**src/rtl/tx_serializer.sv**
```systemverilog
// Parallel-to-serial frame transmitter: start bit, LSB-first payload, stop bit.
// Define TX_PARITY_EN to insert an even-parity bit between payload and stop.
module tx_serializer #(
  parameter int unsigned DATA_W   = 8,
  parameter int unsigned BAUD_DIV = 4
) (
  input  logic              CLK,
  input  logic              RESET,
  input  logic [DATA_W-1:0] DATA_IN,
  input  logic              PARALLEL_LOAD,
  input  logic              Tx_DATA,
  output logic              DOUT,
  output logic              BUSY,
  output logic              Tx_DONE
);

  localparam int unsigned CNT_W = 8;
  localparam int unsigned IDX_W = (DATA_W > 1) ? $clog2(DATA_W) : 1;
  localparam logic [CNT_W-1:0] CNT_LAST = CNT_W'(BAUD_DIV - 1);
  localparam logic [IDX_W-1:0] IDX_LAST = IDX_W'(DATA_W - 1);

`ifdef TX_PARITY_EN
  typedef enum logic [2:0] {
    S_IDLE   = 3'd0,
    S_START  = 3'd1,
    S_DATA   = 3'd2,
    S_PARITY = 3'd3,
    S_STOP   = 3'd4
  } state_t;
`else
  typedef enum logic [2:0] {
    S_IDLE  = 3'd0,
    S_START = 3'd1,
    S_DATA  = 3'd2,
    S_STOP  = 3'd4
  } state_t;
`endif

  state_t              state_q, state_d;
  logic [CNT_W-1:0]    cnt_q, cnt_d;
  logic [IDX_W-1:0]    idx_q, idx_d;
  logic [DATA_W-1:0]   hold_q, hold_d;
  logic [DATA_W-1:0]   shift_q, shift_d;
  logic                dout_q, dout_d;
  logic                busy_q, busy_d;
  logic                done_q, done_d;
  logic                bit_end_c;
`ifdef TX_PARITY_EN
  logic                parity_q, parity_d;
`endif

  assign bit_end_c = (cnt_q == CNT_LAST);

  // Next-state and registered-output logic; every bit lasts BAUD_DIV cycles.
  always_comb begin
    state_d  = state_q;
    cnt_d    = cnt_q;
    idx_d    = idx_q;
    hold_d   = PARALLEL_LOAD ? DATA_IN : hold_q;
    shift_d  = shift_q;
    dout_d   = dout_q;
    busy_d   = busy_q;
    done_d   = 1'b0;
`ifdef TX_PARITY_EN
    parity_d = parity_q;
`endif

    if (state_q != S_IDLE) begin
      cnt_d = bit_end_c ? '0 : cnt_q + CNT_W'(1);
    end

    case (state_q)
      S_IDLE: begin
        dout_d = 1'b1;
        busy_d = 1'b0;
        // hold_d already reflects a same-cycle load, so that word is sent
        if (Tx_DATA) begin
          state_d  = S_START;
          shift_d  = hold_d;
          cnt_d    = '0;
          idx_d    = '0;
          dout_d   = 1'b0;
          busy_d   = 1'b1;
`ifdef TX_PARITY_EN
          parity_d = ^hold_d;
`endif
        end
      end
      S_START: begin
        if (bit_end_c) begin
          state_d = S_DATA;
          dout_d  = shift_q[0];
        end
      end
      S_DATA: begin
        if (bit_end_c) begin
          if (idx_q == IDX_LAST) begin
`ifdef TX_PARITY_EN
            state_d = S_PARITY;
            dout_d  = parity_q;
`else
            state_d = S_STOP;
            dout_d  = 1'b1;
`endif
          end else begin
            idx_d   = idx_q + IDX_W'(1);
            shift_d = shift_q >> 1;
            dout_d  = shift_d[0];
          end
        end
      end
`ifdef TX_PARITY_EN
      S_PARITY: begin
        if (bit_end_c) begin
          state_d = S_STOP;
          dout_d  = 1'b1;
        end
      end
`endif
      S_STOP: begin
        if (bit_end_c) begin
          state_d = S_IDLE;
          dout_d  = 1'b1;
          busy_d  = 1'b0;
          done_d  = 1'b1;
        end
      end
      default: begin
        state_d = S_IDLE;
        dout_d  = 1'b1;
        busy_d  = 1'b0;
      end
    endcase
  end

  always_ff @(posedge CLK or negedge RESET) begin
    if (!RESET) begin
      state_q  <= S_IDLE;
      cnt_q    <= '0;
      idx_q    <= '0;
      hold_q   <= '0;
      shift_q  <= '0;
      dout_q   <= 1'b1;
      busy_q   <= 1'b0;
      done_q   <= 1'b0;
`ifdef TX_PARITY_EN
      parity_q <= 1'b0;
`endif
    end else begin
      state_q  <= state_d;
      cnt_q    <= cnt_d;
      idx_q    <= idx_d;
      hold_q   <= hold_d;
      shift_q  <= shift_d;
      dout_q   <= dout_d;
      busy_q   <= busy_d;
      done_q   <= done_d;
`ifdef TX_PARITY_EN
      parity_q <= parity_d;
`endif
    end
  end

  assign DOUT    = dout_q;
  assign BUSY    = busy_q;
  assign Tx_DONE = done_q;

endmodule
```
**config.mk**
```make
export PLATFORM = ihp-sg13g2
export DESIGN_NAME = tx_serializer
export DESIGN_NICKNAME = d
export VERILOG_FILES = /design/src/rtl/tx_serializer.sv
export SDC_FILE = /design/constraint.sdc
export NUM_CORES = 1
export LEC_CHECK = 0
export BUFFER_PORTS_ARGS = -buffer_cell sg13g2_buf_2
export CAP_MARGIN = 20
export CORE_UTILIZATION = 63
export DETAILED_ROUTE_END_ITERATION = 6
export GPL_TIMING_DRIVEN = 0
export PLACE_DENSITY = 0.87
export SYNTH_ARGS = -nofsm -noshare
export SYNTH_HDL_FRONTEND = slang
export SYNTH_SLANG_ARGS = --single-unit
```
**constraint.sdc**
```tcl
create_clock -name CLK -period 2.9 [get_ports CLK]
set_clock_uncertainty 0.2 [all_clocks]
set_input_delay 0.145 -clock CLK [delete_from_list [all_inputs] [get_ports CLK]]
set_output_delay 0.145 -clock CLK [all_outputs]
set_load 0.05 [all_outputs]
```
# After elaboration in Yosys (flattened, before gate mapping)
# Index checks and enable logic that the tools add are counted.
# word_totals
mem_bits_ro	0
output_inout_bits	3
mem_bits_rw	0
latch_bits	0
ff_bits	33
in_bits	12
memories	0
# classes
n_bitwise	1
addsub	2
shifts	0
n_lt_le_gt_ge	0
n_mul	0
n_mux	30
n_reduce_logical	8
eq_ne	11
n_div	0
# ops
cell	count
2-to-1 mux 8 bit	8
2-to-1 mux 3 bit	8
case mux 8 bit (2 select lines)	1
!= test 2 bit (second input constant)	6
case mux 3 bit (4 select lines)	1
2-to-1 mux 1 bit	9
adder 8 x 1 -> 8 bit (second input constant)	1
equality test 8 x 2 -> 1 bit (second input constant)	1
equality test 3 bit (second input constant)	2
case mux 3 bit (2 select lines)	1
AND reduction 5 bit	1
case mux 1 bit (4 select lines)	1
AND reduction 4 bit	1
adder 3 x 1 -> 3 bit (second input constant)	1
equality test 3 x 1 -> 1 bit (second input constant)	1
equality test 3 x 2 -> 1 bit (second input constant)	1
zero test 3 bit	1
case mux 1 bit (3 select lines)	1
AND reduction 3 bit	1
nonzero test 3 bit	1
AND reduction 2 bit	1
nonzero test 2 bit	1
OR reduction 2 bit	1
NOT 1 bit	1

# Longest topological paths before layout
# Gate-level depths: netlist of run 1.
# logic_depth
depth_word	5
mapped_depth	6
depth_no_buf	4

# Worst setup path after synthesis of run 1
# Ideal clock, no wire load.
# synth_path
path_kind	reg-to-reg
start	reg state_q[0]
end	reg idx_q[0]
path_slack_ps	1620
n_path_buf	2
setup_time_ps	122
stages_incl_launch_ff	7
required_time_ps	2578
period_less_slack_ps	1280
t_arrival_ps	959
cell_sequence	dfrbpq_1 -> buf_16 -> nor3_2 -> nand2_2 -> a22oi_1 -> buf_8 -> mux2_1
# synth_via
elab_chain_cells	3
# synth_lines
item	line	source
start: declaration	39	state_t state_q, state_d;
start signal: assignment	150	state_q <= state_d;
equality test 3 x 2 -> 1 bit / zero test 3 bit (equally long branches)	72	case (state_q)
!= test 2 bit (no line) / nonzero test 2 bit (equally long branches)	-	
AND reduction 4 bit (no line)	-	
end signal: assignment	152	idx_q <= idx_d;
end: declaration	41	logic [IDX_W-1:0] idx_q, idx_d;
# Several ways; a longest one is shown, not always the timed one.
# A chain may end at the register's enable or synchronous reset.

# Worst setup path in the final report of run 1
# layout_path
start	reg state_q[0]
end	reg shift_q[5]
# layout_via
elab_chain_cells	3
# layout_lines
item	line	source
equality test 3 x 2 -> 1 bit / zero test 3 bit (equally long branches)	72	
!= test 2 bit (no line) / nonzero test 2 bit (equally long branches)	-	
AND reduction 4 bit (no line)	-	
end signal: assignment	154	shift_q <= shift_d;
end: declaration	43	logic [DATA_W-1:0] shift_q, shift_d;
# Several ways; a longest one is shown, not always the timed one.

==> run metrics, run 1 <==
hold-fix buffers at CTS 9; Power Internal 1.06 mW; cells taking the most area after synthesis dfrbpq_1, mux2_1, o21ai_1; clock tree sinks 33; DR iter-0 viols 102; overall track demand over capacity in global routing 6.98%; worst max-slew margin expressed relative to the limit 88.4%; via count 1280; height of the die 104 um; CP Launch Type flop; final routed wire length divided by cell count 24.6 um; sequential group share of total power 56.9%; Power per Cell Area 414 nW/um^2; worst reg2reg setup slack 0.99 ns; number of gates given a new drive strength after cts 0; setup repair after global routing missed its margin false; Syn-to-layout area delta 15.5%; pin count of the biggest net entering global routing 9; deepest level of the CTS H-tree 3; amount of wire on Metal3 after detailed routing 2.00 mm; start point of the critical path state_q[0]; CP most frequent cell buf_1; quantity of I/O buffers inserted on ports 13; worst endpoint data arrival time 1.82 ns; slew at the pin with the worst max-slew slack 0.291 ns; total length of routed wires 4.89 mm; Syn Area/Cell 20.0 sq um; initial antenna violation count 0; clock tree from TritonCTS built; kind of end point of the critical path flop; Post-Synthesis Cell Area 3000 sq um; cell type with the highest aggregate area in the netlist dfrbpq_1; share of synthesized area occupied by flip-flops and latches 53.9%; category of the critical setup timing path reg2reg; number of ports placed on the die boundary 15; data required time at the worst endpoint 2.82 ns; syn nets 162; share of final-layout standard cells stronger than drive strength 1 15.6%; number of buffers and inverters on the critical path 4; flops & latches, synth 33; total instance count after detailed placement 174; Detailed Place HPWL 3.51 mm; post-route fraction of the period consumed by the critical path 65.7%; Metal4 routed WL 264 um; Reg-to-Reg End shift_q[5]; yosys warns 1; leakage power of the design 86.3 nW; IR drop worst, VDD 3820 uV; final count of hold timing violations 0; Root Driver buf_2; number of standard cells after synthesis 150; detailed-router iteration count before antenna repair 4; post-CTS setup buffer count 0; final worst path period need 1.91 ns; net switching power 0.374 mW; critical path's slowest cell nor3_2; achievable frequency 525 MHz; Std-Cell Core Area 4410 sq um; leading cell type in the layout, fill and taps excluded dfrbpq_1; Sw Share 26.0%; Placer Congestion 0.470; Worst R2R Start state_q[0]; Antenna Violating Nets Remaining 0; combinational share of power 30.8%; cell depth of the worst flop-to-flop path 8; CP top delay family buffers and inverters; overall die area 10800 sq um; number of slew-limit violations in the final report 0; post-route insts no fill 199; Clk network pwr share 12.3%; Synth top area share 53.9%; vias in the first global route 1320; clock latency on the worst-skew pair 0.24 ns; max-fanout violation count 0; Maximum Capacitance Violations 0; worst min-delay path class in2async; GR Overflow Total 0; antenna diode instance count 0; cells along the critical path buf_16, buf_1, nor3_2, nand2_2, a22oi_1, buf_8, buf_1, mux2_1; Die X 104 um; biggest fanout along the worst timing path 8; clock-pin slew reported for the worst setup and hold paths after clock tree synthesis 0.06 ns; leading cell types in the layout, fill and taps excluded dfrbpq_1, mux2_1, buf_2; result of the run complete, no violations; number of endpoints failing setup at the final stage 0; highest cell delay on the worst timing path 0.29 ns; WL Metal2 2.62 mm; global-route wire length before repair 8.34 mm; number of remaining DRC errors 0; clock buffer count from CTS 9; Starting Density 68.0%; Tap Cells 0; Fin Setup TNS 0 ns; Net count, final 206; Distinct cells, synth 28; number of buffers on the longest clock path 2; per-cell via count in the routed design 6.43; Site Rows 17
==> final cells by class <==
cell class,instances,area (sq um)
repair buffers,33,345
multi-input cells,102,1190
flip-flops and latches,33,1620
inverters,6,32.7
fillers,161,945
plain buffers,9,161
clock inverters,7,38.1
clock buffers,9,81.6
==> cells by family (layout without fill, tap and decap cells) <==
group | count (synthesis) | after routing | share of synthesized area, %
multiplexers | 25 | 25 | 15.1
flip-flops | 33 | 33 | 53.9
AND/OR/NAND/NOR | 50 | 50 | 15.9
AO/OA/AOI/OAI | 27 | 27 | 8.64
buffers and inverters | 15 | 64 | 6.47
==> synth_stat cells, drive strengths merged <==
| cell | instances |
|---|---|
| and3 | 1 |
| nor3 | 3 |
| a21o | 1 |
| a21oi | 4 |
| and4 | 1 |
| a221oi | 1 |
| nand2 | 6 |
| inv | 6 |
| nor4 | 2 |
| buf | 9 |
| and2 | 2 |
| or3 | 2 |
| nand4 | 4 |
| nand3 | 12 |
| nor2 | 10 |
| mux2 | 25 |
| a22oi | 3 |
| nor2b | 2 |
| nand2b | 5 |
| o21ai | 18 |
| dfrbpq | 33 |
==> state kept, by name (all words and copies together), names as in the netlist <==
| signal | flops |
|---|---|
| shift_q | 8 |
| BUSY | 1 |
| cnt_q | 8 |
| DOUT | 1 |
| Tx_DONE | 1 |
| state_q | 3 |
| hold_q | 8 |
| idx_q | 3 |
==> how the worst max path moves through the flow <==
stage / end / depth (start not counted) / slack, ns
after floorplan: idx_q[0] / 6 / 1.62
after global placement: shift_q[5] / 6 / 1.46
after detailed placement: shift_q[5] / 8 / 1.02
after CTS: shift_q[5] / 8 / 0.99
after global routing: shift_q[2] / 8 / 0.85
final: shift_q[5] / 8 / 0.99
==> per-stage QoR <==
step / worst slack [ns] / util, % / area, sq um / hold slack, ns / power (mW)
4_1_cts: 0.986 / 78.6 / 3470 / 0.0140 / 1.44
5_1_grt: 0.853 / 78.6 / 3470 / 0.00444 / 1.51
2_1_floorplan: 1.62 / - / 3000 / 0.0420 / 1.15
6_report: 0.994 / 78.6 / 3470 / 0.0219 / 1.44
3_5_place_dp: 1.02 / 72.5 / 3200 / 0.101 / 1.26
3_3_place_gp: 1.46 / 70.7 / 3120 / 0.0854 / 1.21
==> per-layer routing <==
layer	share of wire [%]	vias to the layer above	track usage, %
Metal1	-	655	-
Metal5	0	-	0
Metal4	5.4	0	0.812
Metal3	41	53	10.2
Metal2	54	572	18.0
==> power groups by stage <==
| stage | logic (mW) | clock network, mW | registers, mW |
|---|---|---|---|
| 2_1_floorplan | 0.325 | 0 | 0.822 |
| 3_3_place_gp | 0.393 | 0 | 0.820 |
| 3_5_place_dp | 0.428 | 0 | 0.827 |
| 4_1_cts | 0.441 | 0.178 | 0.817 |
| 5_1_grt | 0.484 | 0.198 | 0.824 |
| 6_report | 0.442 | 0.177 | 0.817 |
(Power assumes the default switching activity.)
==> run 2, diff against run 1 <==
- CORE_UTILIZATION: 63 -> 58
- PLACE_DENSITY: 0.87 -> 0.8
- clock period: 2.9 -> 1.8 ns (I/O delays scaled with it)
==> run 2 against run 1 <==
Cell count up 0.50%. Clock power rose by 110%. Power is 67% higher. Highest routed layer is now Metal5. Largest cell class unchanged.
==> run metrics, run 2 (synthesis gave the netlist of run 1 again) <==
Tap Cells 0 (unchanged); WHS Endpoint hold_q[1]; global-route wire length before repair 8.42 mm (was 8.34 mm); Std-Cell Core Area 4870 sq um (was 4410 sq um); worst reg2reg setup slack 0.11 ns (was 0.99 ns); combinational share of power 29.6% (was 30.8%); detailed-router iteration count before antenna repair 4 (unchanged); cell depth of the worst hold path 2; result of the run complete, no violations (unchanged); Detailed Place HPWL 3.55 mm (was 3.51 mm); Final Power 2.40 mW (was 1.44 mW); number of fillers in the final layout 220 (was 161); worst max-slew margin expressed relative to the limit 90.5% (was 88.4%); vias in the first global route 1374 (was 1320); Antenna Violating Nets Remaining 0 (unchanged); leading cell types in the layout, fill and taps excluded dfrbpq_1, mux2_1, o21ai_1 (was dfrbpq_1, mux2_1, buf_2); Maximum Capacitance Violations 0 (unchanged); number of remaining DRC errors 0 (unchanged); quantity of I/O buffers inserted on ports 13 (unchanged); share of final-layout standard cells stronger than drive strength 1 16.0% (was 15.6%); post-route insts no fill 200 (was 199); final worst path period need 1.69 ns (was 1.91 ns); amount of wire on Metal3 after detailed routing 1.99 mm (was 2.00 mm); final routed wire length divided by cell count 25.0 um (was 24.6 um); Clk network pwr share 15.5% (was 12.3%); worst endpoint data arrival time 1.60 ns (was 1.82 ns); CP Launch Type flop (unchanged); post-route fraction of the period consumed by the critical path 94.0% (was 65.7%); DR iter-0 viols 77 (was 102); worst min-delay path class in2reg (was in2async); Net count, final 207 (was 206); number of slew-limit violations in the final report 0 (unchanged); Top Registers cnt_q: 8 flops, hold_q: 8 flops, shift_q: 8 flops (unchanged); startpoint of the worst hold path PARALLEL_LOAD; overall die area 11400 sq um (was 10800 sq um); overall track demand over capacity in global routing 6.97% (was 6.98%); height of the die 107 um (was 104 um); clock tree sinks 33 (unchanged); per-cell via count in the routed design 6.51 (was 6.43); Die X 107 um (was 104 um); Site Rows 18 (was 17); deepest level of the CTS H-tree 3 (unchanged); achievable frequency 591 MHz (was 525 MHz); final count of hold timing violations 0 (unchanged); Starting Density 61.7% (was 68.0%); Power Internal 1.80 mW (was 1.06 mW); cell depth of the worst flop-to-flop path 8 (unchanged); Power per Cell Area 681 nW/um^2 (was 414 nW/um^2); antenna diode instance count 0 (unchanged); data required time at the worst endpoint 1.70 ns (was 2.82 ns); Root Driver buf_4 (was buf_2); leakage power of the design 109 nW (was 86.3 nW); net switching power 0.596 mW (was 0.374 mW); clock latency on the worst-skew pair 0.22 ns (was 0.24 ns); clock buffer count from CTS 9 (unchanged); slew at the pin with the worst max-slew slack 0.238 ns (was 0.291 ns); IR drop worst, VDD 7550 uV (was 3820 uV); leading cell type in the layout, fill and taps excluded dfrbpq_1 (unchanged); setup repair after global routing missed its margin false (unchanged); GR Overflow Total 0 (unchanged); initial antenna violation count 0 (unchanged); Placer Congestion 0.469 (was 0.470); clock tree from TritonCTS built (unchanged); max-fanout violation count 0 (unchanged); biggest fanout along the worst timing path 8 (unchanged); clock-pin slew reported for the worst setup and hold paths after clock tree synthesis 0.04 ns (was 0.06 ns); sequential group share of total power 54.8% (was 56.9%); WL Metal2 2.76 mm (was 2.62 mm); Reg-to-Reg End shift_q[4] (was shift_q[5]); number of buffers on the longest clock path 2 (unchanged); Metal4 routed WL 234 um (was 264 um); via count 1301 (was 1280); category of the critical setup timing path reg2reg (unchanged); Worst R2R Start state_q[2] (was state_q[0]); pin count of the biggest net entering global routing 9 (unchanged); number of endpoints failing setup at the final stage 0 (unchanged); total instance count after detailed placement 174 (unchanged); total length of routed wires 5.01 mm (was 4.89 mm); number of ports placed on the die boundary 15 (unchanged); kind of end point of the critical path flop (unchanged); Sw Share 24.8% (was 26.0%); Syn-to-layout area delta 17.4% (was 15.5%)
run 2: power by group through the flow:
stage	registers, mW	logic, mW	clock network (mW)
after floorplan	1.32	0.523	0
after global placement	1.32	0.638	0
after detailed placement	1.33	0.685	0
after CTS	1.32	0.706	0.384
after global routing	1.33	0.777	0.415
final	1.32	0.711	0.373
run 2: per-layer routing:
metal   track usage [%]  share of wire, %
Metal3             10.3                40
Metal2             18.3                55
Metal4            0.214               4.7
Metal5                0              0.54
run 2: per-stage QoR:
| step | cell area (sq um) | setup TNS, ns | util [%] | hold WS [ns] | setup WS [ns] |
|---|---|---|---|---|---|
| finish | 3520 | 0 | 72.4 | 0.0594 | 0.108 |
| global route | 3520 | 0 | 72.4 | 0.0619 | 0.0293 |
| CTS | 3520 | 0 | 72.4 | 0.0537 | 0.0761 |
| detailed placement | 3200 | -0.185 | 65.7 | 0.0918 | -0.0348 |
| global placement | 3120 | 0 | 64.1 | 0.0857 | 0.356 |
| floorplan | 3000 | 0 | - | -0.0130 | 0.520 |
run 2: final cells by class:
type | instances | area (sq um) | share of cell area [%]
plain buffers | 9 | 161 | 4.58
clock buffers | 9 | 131 | 3.71
clock inverters | 7 | 38.1 | 1.08
inverters | 6 | 32.7 | 0.927
multi-input cells | 102 | 1190 | 33.8
flip-flops and latches | 33 | 1620 | 45.9
repair buffers | 34 | 354 | 10.0
run 2: how the worst max path moves through the flow:
stage | from | to | cells past startpoint
2_1_floorplan | state_q[0] | idx_q[0] | 6
6_report | state_q[2] | shift_q[4] | 8
5_1_grt | state_q[2] | shift_q[2] | 8
4_1_cts | state_q[2] | idx_q[0] | 8
3_3_place_gp | state_q[2] | shift_q[5] | 6
3_5_place_dp | state_q[2] | idx_q[0] | 8
run 2: repair_timing:
action                                 CTS  global route
gates resized for setup                  0             1
hold buffers                             9             0
gates cloned                             0             0
pin swaps                                1             0
endpoints found under the hold margin   12             0
setup endpoints to repair                6             7
setup buffers                            1             0
run 2: worst max-delay path: stages (launching register included):
cell      delay, ns
dfrbpq_1       0.22
buf_16         0.09
buf_1          0.14
nor3_2         0.14
nand2_2        0.12
a22oi_1        0.13
buf_8          0.11
buf_1          0.20
mux2_1         0.21
==> run 3, diff against run 2 <==
- PLACE_DENSITY: 0.8 -> unset
- PLACE_DENSITY_LB_ADDON: unset -> 0.2
==> run 3 against run 2 <==
Die area did not move. Sequential share of layout area fell by 0.90 points. Cell area rose by 2.0%. Wire length fell by 2.4%. Utilization rose by 1.5 points. Sequential power barely moved.
==> run metrics, run 3 (synthesis gave the netlist of run 1 again) <==
result of the run complete, no violations (unchanged); highest cell delay on the worst timing path 0.39 ns (was 0.22 ns); worst endpoint data arrival time 1.53 ns (was 1.60 ns); height of the die 107 um (unchanged); data required time at the worst endpoint 1.69 ns (was 1.70 ns); GR Overflow Total 0 (unchanged); vias in the first global route 1342 (was 1374); number of gates on the worst path with buffers counted 7 (was 8); per-cell via count in the routed design 6.35 (was 6.51); Die X 107 um (unchanged); Power per Cell Area 677 nW/um^2 (was 681 nW/um^2); setup ws final 0.156 ns (was 0.108 ns); pin count of the biggest net entering global routing 9 (unchanged); final worst path period need 1.64 ns (was 1.69 ns); leading cell types in the layout, fill and taps excluded dfrbpq_1, mux2_1, o21ai_1 (unchanged); DR iter-0 viols 112 (was 77); critical path's slowest cell dlygate4sd3_1 (was dfrbpq_1); clock latency on the worst-skew pair 0.22 ns (about the same); overall track demand over capacity in global routing 6.63% (was 6.97%); setup repair after global routing missed its margin false (unchanged); final hold slack 0.0730 ns (was 0.0594 ns); clock tree from TritonCTS built (unchanged); CP top delay family buffers and inverters (unchanged); clock-pin slew reported for the worst setup and hold paths after clock tree synthesis 0.04 ns (about the same); overall die area 11400 sq um (unchanged); Std-Cell Core Area 4870 sq um (unchanged); number of endpoints failing setup at the final stage 0 (unchanged); Top Registers cnt_q: 8 flops, hold_q: 8 flops, shift_q: 8 flops (unchanged); number of buffers and inverters on the critical path 4 (unchanged); clock buffer count from CTS 9 (unchanged); initial antenna violation count 0 (unchanged); Root Driver buf_4 (unchanged); antenna diode instance count 0 (unchanged); start point of the critical path state_q[2] (unchanged); deepest level of the CTS H-tree 3 (unchanged); Reg-to-Reg End shift_q[7] (was shift_q[4]); leading cell type in the layout, fill and taps excluded dfrbpq_1 (unchanged); final routed wire length divided by cell count 23.7 um (was 25.0 um); post-route fraction of the period consumed by the critical path 91.3% (was 94.0%); Maximum Capacitance Violations 0 (unchanged); Tap Cells 0 (unchanged); achievable frequency 608 MHz (was 591 MHz); category of the critical setup timing path reg2reg (unchanged); worst reg2reg setup slack 0.16 ns (was 0.11 ns); cell depth of the worst flop-to-flop path 7 (was 8); via count 1309 (was 1301); number of buffers on the longest clock path 2 (unchanged); share of final-layout standard cells stronger than drive strength 1 16.5% (was 16.0%); max-fanout violation count 0 (unchanged); worst max-slew margin expressed relative to the limit 89.8% (was 90.5%); Syn-to-layout area delta 19.8% (was 17.4%); quantity of I/O buffers inserted on ports 13 (unchanged); slew at the pin with the worst max-slew slack 0.255 ns (was 0.238 ns); Detailed Place HPWL 3.40 mm (was 3.55 mm); number of slew-limit violations in the final report 0 (unchanged); Starting Density 61.7% (unchanged); kind of end point of the critical path flop (unchanged); Worst R2R Start state_q[2] (unchanged); number of remaining DRC errors 0 (unchanged); clock tree sinks 33 (unchanged); CP Launch Type flop (unchanged); Net count, final 213 (was 207); termination of the worst setup path shift_q[7] (was shift_q[4]); total length of routed wires 4.89 mm (was 5.01 mm); worst min-delay path class in2reg (unchanged); cells along the critical path buf_16, buf_1, nor3_2, buf_1, nand3_1, dlygate4sd3_1, o21ai_1 (was buf_16, buf_1, nor3_2, nand2_2, a22oi_1, buf_8, buf_1, mux2_1); IR drop worst, VDD 12600 uV (was 7550 uV); worst slack, placed -0.0870 ns (was -0.0348 ns); biggest fanout along the worst timing path 8 (unchanged); global-route wire length before repair 8.21 mm (was 8.42 mm); Site Rows 18 (unchanged); final count of hold timing violations 0 (unchanged); Fin Setup TNS 0 ns (unchanged); CP most frequent cell buf_1 (unchanged); Antenna Violating Nets Remaining 0 (unchanged); detailed-router iteration count before antenna repair 4 (unchanged); number of ports placed on the die boundary 15 (unchanged); Placer Congestion 0.470 (was 0.469); leakage power of the design 107 nW (was 109 nW)
==> run 3: how the worst min path moves through the flow <==
stage,from,end,slack [ns],cells after the start
2_1_floorplan,RESET,BUSY,-0.01,0
3_3_place_gp,idx_q[2],idx_q[2],0.09,2
3_5_place_dp,idx_q[2],idx_q[2],0.09,2
4_1_cts,PARALLEL_LOAD,hold_q[7],0.07,2
5_1_grt,PARALLEL_LOAD,hold_q[7],0.08,2
6_report,PARALLEL_LOAD,hold_q[7],0.07,2
==> run 3: cell type report <==
class,count,area [sq um]
sequential,33,1620
clock buffer,9,131
buffer,9,161
inverter,6,32.7
timing repair buffer,40,425
clock inverter,7,38.1
multi-input combinational,102,1190
fill,206,1270
==> run 3: repair_timing <==
action	4_1_cts	5_1_grt
pin swaps	1	0
hold buffers	11	0
setup endpoints to repair	7	8
setup buffers	1	4
gates cloned	0	0
hold endpoints to repair	15	0
resized for setup	0	2
==> run 3: metal layers <==
layer | GRT usage, % | wire length (um) | vias to the layer above
Metal1 | - | - | 668
Metal5 | 0 | 4 | -
Metal3 | 9.61 | 2010 | 36
Metal4 | 0.257 | 166 | 2
Metal2 | 17.7 | 2700 | 603
==> run 3: metrics by stage <==
step | cell area [sq um] | instances | total power [mW] | utilization [%]
global placement | 3120 | 163 | 1.96 | 64.1
finish | 3590 | 206 | 2.43 | 73.9
CTS | 3550 | 202 | 2.41 | 73.0
global route | 3590 | 206 | 2.55 | 73.9
detailed placement | 3200 | 174 | 2.02 | 65.7
floorplan | 3000 | 150 | 1.85 | -
==> run 3: power breakdown <==
part | internal, mW | total [mW] | switching [mW]
sequential | 1.24 | 1.32 | 0.0718
clock | 0.194 | 0.372 | 0.177
combinational | 0.384 | 0.745 | 0.361
total | 1.82 | 2.43 | 0.610
